===== src/rtl/regfile_wr_scoreboard.sv =====
// Register-file write-enable decoder with a pending-write scoreboard for WAW stalls.
// Optional build macro REGFILE_WR_CONFLICT_CHK_EN adds the wr_conflict output.
module regfile_wr_scoreboard #(
    parameter int NUM_REGS     = 32,
    parameter int ADDR_W       = $clog2(NUM_REGS),
    parameter int NUM_WR_PORTS = 2,
    parameter int ZERO_REG     = 31
) (
    input  logic                           clk,
    input  logic                           reset,
    input  logic                           issue_valid,
    input  logic [ADDR_W-1:0]              issue_reg,
    output logic                           issue_ready,
    input  logic [NUM_WR_PORTS-1:0]        wb_valid,
    input  logic [NUM_WR_PORTS*ADDR_W-1:0] wb_reg,
    output logic [NUM_REGS-1:0]            wr_en,
    output logic [NUM_REGS-1:0]            pending,
    output logic [ADDR_W:0]                pend_count
`ifdef REGFILE_WR_CONFLICT_CHK_EN
    ,
    output logic                           wr_conflict
`endif
);

    // The hardwired-zero register and out-of-range indices never enable or track a write.
    function automatic logic valid_addr(input logic [ADDR_W-1:0] a);
        return (int'(a) != ZERO_REG) && (int'(a) < NUM_REGS);
    endfunction

    logic [NUM_REGS-1:0] wb_hit;
    logic [NUM_REGS-1:0] set_vec;
    logic [NUM_REGS-1:0] pending_next;
    logic [ADDR_W:0]     count_next;
    logic                accept;
`ifdef REGFILE_WR_CONFLICT_CHK_EN
    logic                conflict_next;
`endif

    // No writeback bypass: a register retiring this cycle still stalls its issuer.
    assign issue_ready = !valid_addr(issue_reg) || !pending[issue_reg];
    assign accept      = issue_valid && issue_ready;

    always_comb begin
        // NOTE: every variable gets a default first so no path can infer a latch.
        wb_hit     = '0;
        set_vec    = '0;
        count_next = '0;
`ifdef REGFILE_WR_CONFLICT_CHK_EN
        conflict_next = 1'b0;
`endif
        for (int p = 0; p < NUM_WR_PORTS; p++) begin
            if (wb_valid[p] && valid_addr(wb_reg[p*ADDR_W +: ADDR_W])) begin
`ifdef REGFILE_WR_CONFLICT_CHK_EN
                if (wb_hit[wb_reg[p*ADDR_W +: ADDR_W]])
                    conflict_next = 1'b1;
`endif
                wb_hit[wb_reg[p*ADDR_W +: ADDR_W]] = 1'b1;
            end
        end
        if (accept && valid_addr(issue_reg))
            set_vec[issue_reg] = 1'b1;
        // Set is applied after clear so a same-cycle issue to a retiring register wins.
        pending_next = (pending & ~wb_hit) | set_vec;
        for (int r = 0; r < NUM_REGS; r++)
            count_next = count_next + (ADDR_W+1)'(pending_next[r]);
    end

    always_ff @(posedge clk or negedge reset) begin
        if (!reset) begin
            wr_en      <= '0;
            pending    <= '0;
            pend_count <= '0;
        end else begin
            // NOTE: non-blocking assignments keep every flop sampling pre-edge values.
            wr_en      <= wb_hit;
            pending    <= pending_next;
            pend_count <= count_next;
        end
    end

`ifdef REGFILE_WR_CONFLICT_CHK_EN
    always_ff @(posedge clk or negedge reset) begin
        if (!reset)
            wr_conflict <= 1'b0;
        else
            wr_conflict <= conflict_next;
    end
`endif

endmodule


===== config.mk =====
export PLATFORM = asap7
export DESIGN_NAME = regfile_wr_scoreboard
export DESIGN_NICKNAME = d
export VERILOG_FILES = /design/src/rtl/regfile_wr_scoreboard.sv
export SDC_FILE = /design/constraint.sdc
export NUM_CORES = 1
export LEC_CHECK = 0
export ABC_AREA = 1
export BUFFER_PORTS_ARGS = -buffer_cell BUFx4_ASAP7_75t_R
export CAP_MARGIN = 5
export CORE_MARGIN = 0.5
export CORE_UTILIZATION = 53
export CORNER = WC
export DETAILED_ROUTE_END_ITERATION = 8
export PLACE_DENSITY = 0.83
export SYNTH_ARGS = -nofsm -noshare
export SYNTH_HDL_FRONTEND = slang
export SYNTH_SLANG_ARGS = --single-unit
export TNS_END_PERCENT = 50

===== constraint.sdc =====
# times in ps, capacitances in fF
create_clock -name clk -period 2160 [get_ports clk]
set_input_delay 216 -clock clk [delete_from_list [all_inputs] [get_ports clk]]
set_output_delay 216 -clock clk [all_outputs]
set_load 1 [all_outputs]

===== asap7_excerpts/config.mk =====
# Some lines of asap7/config.mk
# A value set with ?= is a default, which the design's own settings replace.
export DONT_USE_CELLS          = *x1p*_ASAP7* *xp*_ASAP7*
export DONT_USE_CELLS          += SDF* ICG*
export MIN_ROUTING_LAYER       ?= M2
export MIN_CLK_ROUTING_LAYER   ?= M4
export MAX_ROUTING_LAYER       ?= M7

===== asap7_excerpts/tech.lef =====
# Some lines of asap7/lef/asap7_tech_1x_201209.lef
LAYER M1
  TYPE ROUTING ;
  DIRECTION VERTICAL ;
  PITCH 0.036 ;
  WIDTH 0.018 ;
END M1
LAYER M2
  TYPE ROUTING ;
  DIRECTION HORIZONTAL ;
  WIDTH 0.018 ;
  PITCH 0.045 0.036 ;
END M2
LAYER M3
  TYPE ROUTING ;
  DIRECTION VERTICAL ;
  PITCH 0.036 ;
  WIDTH 0.018 ;
END M3
LAYER M4
  TYPE ROUTING ;
  DIRECTION HORIZONTAL ;
  PITCH 0.048 ;
  WIDTH 0.024 ;
END M4
LAYER M5
  TYPE ROUTING ;
  DIRECTION VERTICAL ;
  PITCH 0.048 ;
  WIDTH 0.024 ;
END M5
LAYER M6
  TYPE ROUTING ;
  DIRECTION HORIZONTAL ;
  PITCH 0.064 ;
  WIDTH 0.032 ;
END M6
LAYER M7
  TYPE ROUTING ;
  DIRECTION VERTICAL ;
  PITCH 0.064 ;
  WIDTH 0.032 ;
  TYPE ROUTING ;
  DIRECTION VERTICAL ;
END M7
# Some lines of asap7/lef/asap7sc7p5t_28_R_1x_220121a.lef
SITE asap7sc7p5t
  CLASS CORE ;
  SIZE 0.054 BY 0.270 ;
END asap7sc7p5t

===== asap7_excerpts/setRC.tcl =====
# Some lines of asap7/setRC.tcl
# kohm/um and fF/um, for estimates until the routed wires are extracted.
set_layer_rc -layer M2 -resistance 4.62311E-02 -capacitance 1.84542E-01
set_layer_rc -layer M3 -resistance 3.63251E-02 -capacitance 1.53955E-01
set_layer_rc -layer M4 -resistance 2.03083E-02 -capacitance 1.89434E-01
set_layer_rc -layer M5 -resistance 1.93005E-02 -capacitance 1.71593E-01
set_layer_rc -layer M6 -resistance 1.18619E-02 -capacitance 1.76146E-01
set_layer_rc -layer M7 -resistance 1.25311E-02 -capacitance 1.47030E-01
set_wire_rc -signal -resistance 3.23151E-02 -capacitance 1.73323E-01
set_wire_rc -clock -resistance 5.13971E-02 -capacitance 1.44549E-01

===== asap7_excerpts/cells.lib =====
/* An excerpt, not the whole library; the values are those that the flow read. It holds, for a
   selection of cell families, the type with the most total area after synthesis of the first run.
   Some cells of the worst setup path after layout of the first run are included. Some of that
   path's arcs have their delay table, with only the index points near the path's slews and loads.
   Where several tables fit an arc's edges, the slowest sets its delay; tables that set no delay on
   this path are left out. The other tables are samples, cut to their first index points. Units and
   nominal conditions, the same in each file, are given once. Other cells, attributes and tables are
   omitted. */
/* asap7/lib/NLDM/asap7sc7p5t_AO_RVT_SS_nldm_211120.lib.gz */
library (asap7sc7p5t_AO_RVT_SS_nldm_211120) {
  delay_model : table_lookup;
  capacitive_load_unit (1,ff);
  leakage_power_unit : "1pW";
  time_unit : "1ps";
  voltage_unit : "1V";
  nom_temperature : 100;
  nom_voltage : 0.63;
  operating_conditions (PVT_0P63V_100C) {
    process : 1;
    temperature : 100;
    voltage : 0.63;
  }
  lu_table_template (delay_template_7x7_x1) {
    variable_1 : input_net_transition;
    variable_2 : total_output_net_capacitance;
  }
  cell (AOI21x1_ASAP7_75t_R) {
    area : 0.11664;
    pin (Y) {
      direction : output;
      function : "(!A1 * !B) + (!A2 * !B)";
      timing () {
        related_pin : "A2";
        timing_sense : negative_unate;
        timing_type : combinational;
        cell_rise (delay_template_7x7_x1) {
          index_1 ("20, 40");
          index_2 ("0.72, 1.44");
          values ( \
            "18.8221, 23.4439", \
            "22.8421, 28.1972" \
          );
        }
      }
    }
    pin (A1) {
      direction : input;
      capacitance : 1.02945;
      rise_capacitance : 1.02081;
      fall_capacitance : 1.02945;
    }
    pin (A2) {
      direction : input;
      capacitance : 0.885352;
      rise_capacitance : 0.885352;
      fall_capacitance : 0.883103;
    }
    pin (B) {
      direction : input;
      capacitance : 1.06635;
      rise_capacitance : 1.06635;
      fall_capacitance : 1.06424;
    }
  }
}
/* asap7/lib/NLDM/asap7sc7p5t_INVBUF_RVT_SS_nldm_220122.lib.gz */
library (asap7sc7p5t_INVBUF_RVT_SS_nldm_211120) {
  lu_table_template (delay_template_7x7_x1) {
    variable_1 : input_net_transition;
    variable_2 : total_output_net_capacitance;
  }
  power_lut_template (power_template_7x7_x1) {
    variable_1 : input_transition_time;
    variable_2 : total_output_net_capacitance;
  }
  cell (BUFx4_ASAP7_75t_R) {
    area : 0.10206;
    pin (Y) {
      direction : output;
      function : "A";
      timing () {
        related_pin : "A";
        timing_sense : positive_unate;
        timing_type : combinational;
        cell_fall (delay_template_7x7_x1) {
          index_1 ("5, 10");
          index_2 ("23.04, 46.08, 92.16");
          values ( \
            "69.6961, 98.4042, 154.572", \
            "71.2988, 99.9874, 156.179" \
          );
        }
      }
    }
    pin (A) {
      direction : input;
      capacitance : 0.511385;
      rise_capacitance : 0.511385;
      fall_capacitance : 0.510635;
    }
  }
  cell (INVx1_ASAP7_75t_R) {
    area : 0.04374;
    leakage_power () {
      value : 707.158;
    }
    pin (Y) {
      direction : output;
      function : "!A";
      timing () {
        related_pin : "A";
        timing_sense : negative_unate;
        timing_type : combinational;
        cell_rise (delay_template_7x7_x1) {
          index_1 ("40, 80");
          index_2 ("1.44, 2.88");
          values ( \
            "26.8262, 36.9058", \
            "36.0015, 49.924" \
          );
        }
      }
      internal_power () {
        related_pin : "A";
        rise_power (power_template_7x7_x1) {
          index_1 ("5, 10, 20");
          index_2 ("0.72, 1.44");
          values ( \
            "0.0958784, 0.0973585", \
            "0.0931376, 0.0952473", \
            "0.0899971, 0.0914557" \
          );
        }
      }
    }
    pin (A) {
      direction : input;
      capacitance : 0.578766;
      rise_capacitance : 0.578766;
      fall_capacitance : 0.578112;
    }
  }
}
/* asap7/lib/NLDM/asap7sc7p5t_OA_RVT_SS_nldm_211120.lib.gz */
library (asap7sc7p5t_OA_RVT_SS_nldm_211120) {
  lu_table_template (delay_template_7x7_x1) {
    variable_1 : input_net_transition;
    variable_2 : total_output_net_capacitance;
  }
  cell (OAI21x1_ASAP7_75t_R) {
    area : 0.11664;
    pin (Y) {
      direction : output;
      function : "(!A1 * !A2) + (!B)";
      timing () {
        related_pin : "A2";
        timing_sense : negative_unate;
        timing_type : combinational;
        cell_fall (delay_template_7x7_x1) {
          index_1 ("20, 40, 80");
          index_2 ("0.72, 1.44");
          values ( \
            "14.9205, 18.25", \
            "18.8855, 22.7291", \
            "24.6344, 29.6402" \
          );
        }
      }
    }
    pin (A1) {
      direction : input;
      capacitance : 1.02824;
      rise_capacitance : 1.02824;
      fall_capacitance : 1.01848;
    }
    pin (A2) {
      direction : input;
      capacitance : 0.874367;
      rise_capacitance : 0.874367;
      fall_capacitance : 0.872499;
    }
    pin (B) {
      direction : input;
      capacitance : 1.16756;
      rise_capacitance : 1.16664;
      fall_capacitance : 1.16756;
    }
  }
}
/* asap7/lib/NLDM/asap7sc7p5t_SEQ_RVT_SS_nldm_220123.lib */
library (asap7sc7p5t_SEQ_RVT_SS_nldm_220123) {
  power_lut_template (passive_power_template_7x1) {
    variable_1 : input_transition_time;
  }
  cell (DFFASRHQNx1_ASAP7_75t_R) {
    area : 0.37908;
    leakage_power () {
      value : 4004.39;
    }
    pin (QN) {
      direction : output;
      function : "IQN";
    }
    pin (CLK) {
      direction : input;
      capacitance : 0.433982;
      rise_capacitance : 0.433982;
      fall_capacitance : 0.433396;
      internal_power () {
        when : "(!D * !RESETN * !SETN * !QN)";
        rise_power (passive_power_template_7x1) {
          index_1 ("5, 10, 20");
          values ( \
            "0.212268, 0.210696, 0.208206" \
          );
        }
      }
    }
    pin (D) {
      direction : input;
      capacitance : 0.527811;
      rise_capacitance : 0.527811;
      fall_capacitance : 0.521693;
    }
    pin (RESETN) {
      direction : input;
      capacitance : 0.704025;
      rise_capacitance : 0.704025;
      fall_capacitance : 0.701066;
    }
    pin (SETN) {
      direction : input;
      capacitance : 1.02641;
      rise_capacitance : 1.02641;
      fall_capacitance : 1.0259;
    }
    ff (IQN,IQNN) {
      clear : "!SETN";
      clocked_on : "CLK";
      next_state : "!D";
      preset : "!RESETN";
    }
  }
}
/* asap7/lib/NLDM/asap7sc7p5t_SIMPLE_RVT_SS_nldm_211120.lib.gz */
library (asap7sc7p5t_SIMPLE_RVT_SS_nldm_211120) {
  lu_table_template (delay_template_7x7_x1) {
    variable_1 : input_net_transition;
    variable_2 : total_output_net_capacitance;
  }
  cell (AND3x1_ASAP7_75t_R) {
    area : 0.08748;
    leakage_power () {
      value : 1507.8;
    }
    pin (Y) {
      direction : output;
      function : "(A * B * C)";
    }
    pin (A) {
      direction : input;
      capacitance : 0.548668;
      rise_capacitance : 0.547046;
      fall_capacitance : 0.548668;
    }
    pin (B) {
      direction : input;
      capacitance : 0.511133;
      rise_capacitance : 0.511133;
      fall_capacitance : 0.501984;
    }
    pin (C) {
      direction : input;
      capacitance : 0.510343;
      rise_capacitance : 0.510343;
      fall_capacitance : 0.499426;
    }
  }
  cell (FAx1_ASAP7_75t_R) {
    area : 0.20412;
    leakage_power () {
      value : 2874.07;
    }
    pin (CON) {
      direction : output;
      function : "(!A * !B) + (!A * !CI) + (!B * !CI)";
    }
    pin (SN) {
      direction : output;
      function : "(A * B * !CI) + (A * !B * CI) + (!A * B * CI) + (!A * !B * !CI)";
    }
    pin (A) {
      direction : input;
      capacitance : 1.68142;
      rise_capacitance : 1.68142;
      fall_capacitance : 1.67812;
    }
    pin (B) {
      direction : input;
      capacitance : 1.83977;
      rise_capacitance : 1.83875;
      fall_capacitance : 1.83977;
    }
    pin (CI) {
      direction : input;
      capacitance : 1.3961;
      rise_capacitance : 1.3915;
      fall_capacitance : 1.3961;
    }
  }
  cell (MAJx2_ASAP7_75t_R) {
    area : 0.13122;
    pin (Y) {
      direction : output;
      function : "(A * B) + (A * C) + (B * C)";
      timing () {
        related_pin : "A";
        timing_sense : positive_unate;
        timing_type : combinational;
        when : "(B * !C)";
        cell_fall (delay_template_7x7_x1) {
          index_1 ("10, 20, 40");
          index_2 ("1.44, 2.88");
          values ( \
            "40.5213, 45.9731", \
            "43.2577, 48.7086", \
            "49.4732, 54.8446" \
          );
        }
      }
    }
    pin (A) {
      direction : input;
      capacitance : 0.55588;
      rise_capacitance : 0.555594;
      fall_capacitance : 0.55588;
    }
    pin (B) {
      direction : input;
      capacitance : 1.04623;
      rise_capacitance : 1.03783;
      fall_capacitance : 1.04623;
    }
    pin (C) {
      direction : input;
      capacitance : 0.882621;
      rise_capacitance : 0.882621;
      fall_capacitance : 0.880914;
    }
  }
  cell (NAND2x1_ASAP7_75t_R) {
    area : 0.08748;
    leakage_power () {
      value : 1019.9;
    }
    pin (Y) {
      direction : output;
      function : "(!A) + (!B)";
    }
    pin (A) {
      direction : input;
      capacitance : 0.924899;
      rise_capacitance : 0.924899;
      fall_capacitance : 0.89242;
    }
    pin (B) {
      direction : input;
      capacitance : 0.924444;
      rise_capacitance : 0.924352;
      fall_capacitance : 0.924444;
    }
  }
}

Word level (Yosys, flattened, before mapping)
Cells that the tools add are included.

storage, ports and cells
  logic and storage cells = 68
  bits in registers = 70
  input bits = 20

operators by class
  reduce and logical (&&, ||, !) cells = 10
  equal/unequal tests = 3
  bitwise logic cells = 4
  $add $sub $neg = 31
  muxes and demuxes = 11
  order comparisons = 6

operators with widths
  kind                                                 number
  adder 6 x 1 -> 6 bit                                 26
  two-way mux 32 bit                                   3
  bitwise OR 32 bit                                    2
  AND 32 bit                                           1
  NOT 32 bit                                           1
  < comparator 5 x 6 -> 1 bit, second input constant   3
  demux 1 bit (select 5 bit)                           3
  >= comparator 5 x 1 -> 1 bit, second input constant  3
  != test 5 x 1 -> 1 bit, second input constant        3
  logical AND 1 bit                                    7
  adder 5 x 1 -> 6 bit                                 1
  adder 4 x 1 -> 5 bit                                 1
  binary-select mux 1 bit (select 5 bit)               1
  adder 3 x 1 -> 4 bit                                 1
  two-way mux 1 bit                                    4
  adder 2 x 1 -> 3 bit                                 1
  adder 1 x 1 -> 2 bit                                 1
  logical NOT 1 bit                                    2
  logical OR 1 bit                                     1

Longest topological paths before layout
Gate-level depths: netlist of the first run.

  depth after elaboration = 41
  gate-level depth with buffers = 29
  gate-level depth less buffers = 27

Least setup slack after synthesis of the first run
OpenSTA, ideal clock, no wires.

  path type = input-to-reg
  start = input issue_reg[1]
  end = register pend_count[4]
  arrival time = 1351.2 ps
  path slack = 774.6 ps
  library setup time = 34.2 ps
  path buffers = 3
  stages = 27
  data required time = 2125.8 ps
  cells stage by stage = BUFx3 BUFx3 AOI21x1 OAI21x1 NAND2x1 NOR2x2 NAND3x2 BUFx3 OAI22x1 FAx1 INVx1 FAx1 INVx1 FAx1 INVx1 FAx1 INVx1 FAx1 INVx1 FAx1 INVx1 AND2x2 FAx1 INVx1 MAJx2 MAJx2 XOR2x2

between the ends
  word-level cells in the longest chain between the ends = 39
  elaborated cells on any way between the ends = 46

RTL lines
  what                                                                 line  source
  start, declared                                                      12    input logic [ADDR_W-1:0] issue_reg,
  branches (longest 6 deep; another with < comparator 5 x 6 -> 1 bit)  -
  two-way mux 32 bit (*)                                               60    if (accept && valid_addr(issue_reg))
  bitwise OR 32 bit (*)                                                63    pending_next = (pending & ~wb_hit) | set_vec;
  via pending_next[1]                                                  32    logic [NUM_REGS-1:0] pending_next;
  adder 1 x 1 -> 2 bit (*)                                             65    count_next = count_next + (ADDR_W+1)'(pending_next[r]);
  adder 2 x 1 -> 3 bit (*)                                             65
  adder 3 x 1 -> 4 bit (*)                                             65
  adder 4 x 1 -> 5 bit (*)                                             65
  adder 5 x 1 -> 6 bit (*)                                             65
  adder 6 x 1 -> 6 bit (*) (26 in a row)                               65
  via count_next[4]                                                    33    logic [ADDR_W:0] count_next;
  end signal, assigned                                                 77    pend_count <= count_next;
  end, declared                                                        18    output logic [ADDR_W:0] pend_count

Mark *: on every way through the listed nets, which the timed path passes. The select of a mux whose other input is x is not followed.

Worst setup path in the final report of the first run
  start = input issue_reg[0]
  end = register pend_count[4]

between the ends
  word-level cells in the longest chain between the ends = 39
  elaborated cells on any way between the ends = 46

RTL lines
  what                                                                 line
  branches (longest 6 deep; another with < comparator 5 x 6 -> 1 bit)  -
  two-way mux 32 bit (*)                                               60
  bitwise OR 32 bit (*)                                                63
  adder 1 x 1 -> 2 bit                                                 65
  adder 2 x 1 -> 3 bit                                                 65
  adder 3 x 1 -> 4 bit                                                 65
  adder 4 x 1 -> 5 bit                                                 65
  adder 5 x 1 -> 6 bit                                                 65
  adder 6 x 1 -> 6 bit (25 in a row)                                   65
  adder 6 x 1 -> 6 bit (*)                                             65
  via count_next[4]                                                    33

Marked as above.

Use of the excerpt's cells after synthesis of the first run
instances and area
  library cell                   number  area of all instances (sq um)
  DFFASRHQNx1                    68      25.777
  INVx1                          141     6.167
  FAx1                           24      4.899
  AND3x1                         38      3.324
  NAND2x1                        38      3.324
  AOI21x1                        15      1.750
  OAI21x1                        11      1.283
  MAJx2                          2       0.262
  types not in the excerpt (28)  156     17.204
  all cells                      493     63.992

Slew, load and delay along the final worst setup path of the first run
Loads are pin plus wire capacitance. Wire resistance can move a delay away from a plain table lookup.

launch
  path type = input-to-reg
  arrival at the input port = 216.0 ps

arcs
  library cell      timing arc  edge in and out  input wire delay (ps)  slew at the input (ps)  output load (fF)  arc delay (ps)  arrival at the output (ps)
  BUFx4             A -> Y      fall -> fall     0.0                    0.1                     28.88             71.4            287.5
  INVx5             A -> Y      fall -> rise     6.5                    93.8                    23.36             65.1            359.1
  NAND2x1           A -> Y      rise -> fall     5.8                    90.8                    1.15              27.5            392.4
  AOI21x1           A2 -> Y     fall -> rise     0.1                    26.2                    1.16              23.0            415.5
  OAI21x1           A2 -> Y     rise -> fall     0.1                    48.0                    0.92              21.2            436.8
  NAND2x1           A -> Y      fall -> rise     0.0                    25.3                    2.24              32.3            469.1
  NOR2x2            B -> Y      rise -> fall     0.3                    43.8                    2.94              27.0            496.3
  NAND3x2           B -> Y      fall -> rise     0.2                    27.1                    20.51             87.3            583.8
  INVx4             A -> Y      rise -> fall     1.8                    172.2                   9.54              53.9            639.5
  AOI22x1           B1 -> Y     fall -> rise     2.2                    68.8                    3.74              53.2            694.9
  FAx1              B -> SN     rise -> fall     0.6                    74.4                    1.49              101.0           796.5
  FAx1              CI -> CON   fall -> rise     0.1                    76.9                    2.11              67.8            864.4
  [... 4 more ...]  -           -                -                      -                       -                 -               -
  FAx1              B -> SN     rise -> fall     0.3                    42.2                    0.83              70.5            1098.8
  INVx1             A -> Y      fall -> rise     0.1                    46.6                    1.90              31.7            1130.6
  FAx1              B -> SN     rise -> fall     0.1                    39.3                    0.62              63.2            1193.9
  INVx1             A -> Y      fall -> rise     0.0                    43.1                    1.55              28.3            1222.3
  FAx1              CI -> SN    rise -> rise     0.1                    33.5                    0.71              58.9            1281.3
  INVx1             A -> Y      rise -> fall     0.1                    58.0                    1.99              31.1            1312.5
  AND2x2            A -> Y      fall -> fall     0.3                    34.6                    1.71              41.2            1353.9
  FAx1              A -> CON    fall -> rise     0.1                    18.3                    0.67              32.6            1386.6
  INVx1             A -> Y      rise -> fall     0.1                    54.4                    2.27              32.1            1418.7
  MAJx2             A -> Y      fall -> fall     0.3                    36.0                    1.03              46.7            1465.7
  MAJx2             C -> Y      fall -> fall     0.1                    16.9                    0.88              42.5            1508.3
  XOR2x2            A -> Y      fall -> rise     0.1                    16.0                    0.62              47.8            1556.1

end of the path
  arrival time = 1556.2 ps
  data required time = 2220.5 ps
  path slack = 664.4 ps

==> impl_results.md, run 1 <==
- Crit Path Class: in2reg
- Simple-gate share of the synthesized area: 16.8%
- Final non-filler cell total: 708
- Via density: 6.55
- Critical Path Source Type: input pin
- Post-synthesis xor/xnor area fraction: 2.30%
- DP Area: 75.2 µm²
- Share of layout cells above drive strength 1: 22.8%
- P_leak: 756 nW
- Fin. max-slew vios: 0
- Post-synthesis adder-cell area fraction: 8.07%
- M3 WL: 701 µm
- Synth Warn #: 1
- IO buf count: 88
- Final hold viol count: 0
- First-pass DRT Iterations: 4
- Routed len/inst: 1.90 µm
- Post-route minimum period: 1496 ps
- Skew final: 5.77 ps
- Outcome: complete, no violations
- Pwr dens: 3250 nW/µm²
- Placed Cells: 692
- Clk root buf: BUFx4
- Crit-path slowest cell: FAx1
- Cts bufs inserted: 9
- WP data arrival: 1556 ps
- Iter 0 DRT Violations: 195
- Post-synthesis cell type count: 36
- Fillers: 642
- FP Rows: 40
- Syn Area/Cell: 0.130 µm²
- Vias in the first global route: 4,364
- Post-synthesis cell area: 64.0 µm²
- Worst-path maximum fanout: 31
- Async set-or-reset flop fraction in the synthesized netlist: 100%
- Sequential fraction of the synthesis area: 40.3%
- Crit-path max cell delay: 102 ps
- Die area: 144 µm²
- Peak supply drop: 2.97 mV
- Min-delay src: pending[3]$_DFF_PN0_
- Remaining antenna violation count: 0
- Hold Buf Count CTS: 0
- Routed wire length: 1340 µm
- Die width: 12.0 µm
- CTS tree: built
- Clock tree sinks: 68
- Synth area leader: DFFASRHQNx1
- Worst min path class: reg2reg
- RSZ-0062 raised after global routing: no
- Endpoints failing setup: 0
- Diode count: 0
- Largest family of logic cells by synthesized area: compound AO/OA/AOI/OAI gates
- Slew @ Worst Pin: 239 ps
- Nature of the critical path endpoint: register
- Initial Util: 54.3%
- Largest net degree at the start of global routing: 69
- Synth area leaders: DFFASRHQNx1, INVx1, FAx1, AND3x1, NAND2x1
- Clock insertion delay at the later pin of the skew report: 91 ps
- Tot Pwr: 0.250 mW
- Post-synthesis compound-gate area fraction: 17.4%
- Routed wl M4: 186 µm
- Post-CTS Setup Repair Bufs: 0
- Reg2reg start: pending[11]$_DFF_PN0_
- Cell mode on critical path: FAx1
- GP Congestion: 0.606
- Yosys top cell area share: 40.3%
- Die Ht: 12.0 µm
- Period utilisation layout: 69.2%
- M2 wire length: 420 µm
- Rel. slew slack: 25.4%
- Num ports: 91
- Worst endpoint required time: 2221 ps
- First-pass GRT wire length: 2160 µm
- DRC: 0
- Maxcap violations: 0
- FF+latch count, synth: 68
- Synth Instances: 493
- Worst Setup Slack, final: 664 ps
- PostCTS Resize Cnt: 0
- Layout area overhead: 20.3%
- Core box area: 118 µm²
- H-tree depth: 3
- Post-DP HPWL: 1100 µm
- Clk slew on worst S/H paths: 32 ps
- Total GRT Usage: 11.8%
- DR top layer: M5
- Max Fclk: 669 MHz
- Placement Setup Slack: 579 ps
- GR Overflow Total: 0
- Total negative setup slack: 0 ps
- Post-synth top flop: DFFASRHQNx1
- Worst Setup SP: issue_reg[0]
- Nets: 667
- Via count: 4,636
- CTS max path bufs: 2
- Fin area: 77.0 µm²
cell usage in the layout (no fill, tap or decap), types with 11 or more instances in the layout:
cell	n
INVx1	141
BUFx4	97
DFFASRHQNx1	68
TIEHIx1	68
AND3x1	38
NAND2x1	38
FAx1	24
AO32x1	19
AOI21x1	15
OR3x1	14
AOI22x1	14
OAI22x1	13
OAI21x1	11
critical path, delay by kind of cell:
| family | cells | cell delay (ps) |
|---|---|---|
| adders and majority gates | 9 | 581 |
| buffers and inverters | 9 | 379 |
| and+or+nand+nor | 5 | 215 |
| AOI/OAI and AO/OA | 3 | 97 |
| xor gates and xnor gates | 1 | 48 |
logic make-up (layout without fill, tap and decap cells):
kind of cell,after synthesis,count (layout)
other,2,70
flip-flops,68,68
XOR/XNOR,9,9
adder cells (fa/ha/maj),26,26
AO/OA/AOI/OAI,87,87
buffers and inverters,183,250
AND/OR/NAND/NOR,118,118
state kept, by name (all words and copies together) (netlist names):
signal	cells
pend_count	6
wr_en	31
pending	31
synthesized netlist by cell type, types with 2 or more instances:
cell type / instances
AND2x2: 9
AND3x1: 38
AND4x1: 5
AO21x1: 3
AO22x2: 9
AO32x1: 19
AOI21x1: 15
AOI22x1: 14
BUFx2: 30
BUFx3: 4
BUFx4f: 2
DFFASRHQNx1: 68
FAx1: 24
INVx1: 141
INVx2: 3
MAJx2: 2
NAND2x1: 38
NOR2x1: 9
NOR2x2: 2
OAI21x1: 11
OAI22x1: 13
OR3x1: 14
XOR2x1: 2
XOR2x2: 6
power breakdown:
group	total, mW	switching, mW	internal [mW]	leakage [nW]
Sequential	0.0369	0.00245	0.0343	141
Combinational	0.192	0.102	0.0900	585
Clock	0.0208	0.0102	0.0106	29.8
Total	0.250	0.114	0.135	756
worst paths after layout:
path | end | slack, ps | cells after the start
max | pend_count[4]$_DFF_PN0_ | 664 | 27
min | pending[3]$_DFF_PN0_ | 90 | 1
max reg2reg | pend_count[4]$_DFF_PN0_ | 811 | 26
min reg2reg | pending[3]$_DFF_PN0_ | 90 | 1
max in group asynchronous | pending[3]$_DFF_PN0_ | 1926 | 1
min in group asynchronous | wr_en[13]$_DFF_PN0_ | 175 | 1
area by class of cell:
type / instances / area, µm² / area share [%]
timing repair buffer: 88 / 8.98 / 11.7
clock buffer: 13 / 1.55 / 2.01
tie: 70 / 3.06 / 3.98
clock inverter: 3 / 0.219 / 0.284
multi-input combinational: 240 / 28.6 / 37.1
inverter: 146 / 6.53 / 8.48
sequential: 68 / 25.8 / 33.5
tap: 80 / 2.33 / 3.03
routing by layer:
| layer | vias up | global-route usage [%] |
|---|---|---|
| M1 | 1663 | - |
| M2 | 2537 | 26.4 |
| M3 | 378 | 24.6 |
| M4 | 58 | 3.43 |
| M5 | 0 | 3.34 |
| M6 | 0 | 0 |
| M7 | - | 0 |
per-stage QoR:
step                      hold slack [ps]  util [%]
after global routing                 92.7      65.4
after global placement               89.9      63.9
after CTS                            90.6      65.4
after floorplan                      86.3         -
after detailed placement             90.7      63.9
final                                90.5      65.4
(Power assumes the default switching activity.)
==> inputs of run 2 (changes only) <==
--- a/config.mk
+++ b/config.mk
@@ -9,7 +9,7 @@
 export BUFFER_PORTS_ARGS = -buffer_cell BUFx4_ASAP7_75t_R
 export CAP_MARGIN = 5
 export CORE_MARGIN = 0.5
-export CORE_UTILIZATION = 53
+export CORE_UTILIZATION = 51
 export CORNER = WC
 export DETAILED_ROUTE_END_ITERATION = 8
 export PLACE_DENSITY = 0.83
==> constraint.sdc (replaced) <==
# times in ps, capacitances in fF
create_clock -name clk -period 1210 [get_ports clk]
set_input_delay 121 -clock clk [delete_from_list [all_inputs] [get_ports clk]]
set_output_delay 121 -clock clk [all_outputs]
set_load 1 [all_outputs]
==> run 2 against run 1 <==
The flow now finishes with violations (setup timing); register-to-register slack worse by 840 ps; global-route usage is 0.88 points higher; clock power is 70% higher; routed wire length is 9.8% higher; clock-buffer cell count is 1 lower; hold slack worse by 13 ps; sequential share of layout area is 4.2 points lower; combinational power is 120% higher; die area is 3.6% higher; flip-flop and latch count stayed put; non-clock buffer count is 133 higher; sequential power is 78% higher; critical path type is now reg2reg.
==> impl_results.md, run 2 (same netlist as run 1, synthesis figures left out) <==
- Outcome: finished, violations left
- Failing checks: setup timing
- Maxcap violations: 0
- RR Endpoint: pend_count[4]$_DFF_PN0_
- Fillers: 599
- DRC: 0
- Period utilisation layout: 102%
- Worst min path class: in2async
- CTS max path bufs: 2
- Fin area: 88.1 µm²
- First-pass GRT wire length: 2390 µm
- Die width: 12.2 µm
- Sw Pwr: 0.227 mW
- Iter 0 DRT Violations: 122
- Clock insertion delay at the later pin of the skew report: 91 ps
- Fin. max-slew vios: 0
- Reg2reg start: pending[9]$_DFF_PN0_
- Share of layout cells above drive strength 1: 38.6%
- CTS tree: built
- Crit Path Class: reg2reg
- Post-DP HPWL: 1230 µm
- Nature of the critical path endpoint: register
- RSZ-0062 raised after global routing: yes
- Diode count: 0
- Via count: 5,146
- DP Area: 85.0 µm²
- Max Fclk: 807 MHz
- Worst Setup Slack, final: -28.6 ps
- Endpoints failing setup: 2
- Buf/Inv on CP: 10
- Most common cell after layout, fill and taps aside: INVx1
- Delay-heaviest family, CP: adder cells
- P_leak: 943 nW
- Cell mode on critical path: INVx1
- Clk slew on worst S/H paths: 33 ps
- Clock tree sinks: 68
- Initial Util: 52.0%
- GP Congestion: 0.627
- H-tree depth: 3
- GR Overflow Total: 0
- Worst endpoint required time: 1271 ps
- WP data arrival: 1300 ps
- Sequential power share: 12.7%
- Reg-to-reg slack, setup: -29 ps
- Placement Setup Slack: -142 ps
- Clk root buf: BUFx4
- Pwr dens: 5860 nW/µm²
- Reg2reg path depth: 27
- Hold Buf Count CTS: 0
- Skew final: 6.21 ps
- Routed len/inst: 1.75 µm
- Nets: 800
- Fin util: 71.5%
- Cts bufs inserted: 9
- Worst Setup SP: pending[9]$_DFF_PN0_
- Die area: 149 µm²
- FP Rows: 41
- First-pass DRT Iterations: 4
- Most frequent cells in the layout: INVx1, BUFx2, BUFx4, DFFASRHQNx1, TIEHIx1
- Core box area: 123 µm²
- Rel. slew slack: 25.9%
- Clock power share: 6.9%
- Largest net degree at the start of global routing: 69
- Die Ht: 12.2 µm
- Routed wire length: 1480 µm
- Slew @ Worst Pin: 237 ps
- Total negative setup slack: -38.0 ps
- Crit-path slowest cell: DFFASRHQNx1
- Comb power frac: 80.5%
- Critical Path Source Type: register
- Remaining antenna violation count: 0
- IO buf count: 88
- Peak supply drop: 4.37 mV
- Crit-path max cell delay: 99 ps
- Final hold viol count: 0
- Via density: 6.11
- Layout area overhead: 37.7%
- Total GRT Usage: 12.7%
- WHS: 78.0 ps
- P_int: 0.288 mW
- Vias in the first global route: 5,044
- Num ports: 91
- Largest regs: pending: 31 flops, wr_en: 31 flops, pend_count: 6 flops
- Post-route minimum period: 1239 ps
- Switching Fraction: 44.1%
- Worst-path maximum fanout: 7
run 2: changes by cell type in the layout (fill, tap and decap cells not counted), sizes merged:
cell	previous run	this run
BUF	101	233
run 2: cell type report:
| cell class | instances | area [µm²] | share of cell area, % |
|---|---|---|---|
| well taps | 82 | 2.39 | 2.71 |
| tie cells | 70 | 3.06 | 3.48 |
| clock inverters | 3 | 0.233 | 0.265 |
| repair buffers | 221 | 19.3 | 22.0 |
| clock buffers | 12 | 1.40 | 1.59 |
| inverters | 146 | 6.81 | 7.73 |
| flip-flops and latches | 68 | 25.8 | 29.3 |
| multi-input cells | 240 | 29.1 | 33.0 |
run 2: what timing repair did:
action	in CTS	in global routing
setup buffers	13	4
endpoints found under the hold margin	0	0
resized for setup	10	2
pin swaps	6	3
endpoints found under the setup margin	4	5
run 2: per-layer routing:
metal | up-vias | wire length [µm] | global-route usage, %
M3 | 431 | 786 | 27.8
M2 | 2720 | 453 | 27.9
M5 | 0 | 44 | 3.06
M4 | 65 | 191 | 3.08
M6 | 0 | 0 | 0
M7 | - | 0 | 0
M1 | 1930 | - | -
run 2: metrics by stage:
stage	total power, mW	instances
6_report	0.516	842
5_1_grt	0.540	842
4_1_cts	0.516	838
3_5_place_dp	0.443	810
3_3_place_gp	0.430	810
2_1_floorplan	0.368	561
run 2: worst max-delay path by stage:
stage,cells after the start,slack (ps),endpoint
after global routing,28,-89,pend_count[4]$_DFF_PN0_
after CTS,26,-22,pend_count[4]$_DFF_PN0_
after detailed placement,28,-142,pend_count[4]$_DFF_PN0_
final,27,-29,pend_count[4]$_DFF_PN0_
after floorplan,28,-25,pend_count[4]$_DFF_PN0_
after global placement,28,-116,pend_count[4]$_DFF_PN0_
run 2: worst register-to-register path: cells and delay by family (launching register included):
family                     cells  stage delay [ps]
DFF                            1               99
and+or+nand+nor                4              115
buffers and inverters         10              316
adders and majority gates      9              545
AOI/OAI and AO/OA              3               85
xor gates and xnor gates       1               49
run 2: power by group through the flow:
| stage | Sequential, mW | Combinational, mW | Clock, mW |
|---|---|---|---|
| after floorplan | 0.0662 | 0.302 | 0 |
| after global placement | 0.0660 | 0.364 | 0 |
| after detailed placement | 0.0662 | 0.376 | 0 |
| after CTS | 0.0653 | 0.415 | 0.0357 |
| after global routing | 0.0658 | 0.436 | 0.0376 |
| final | 0.0655 | 0.415 | 0.0354 |
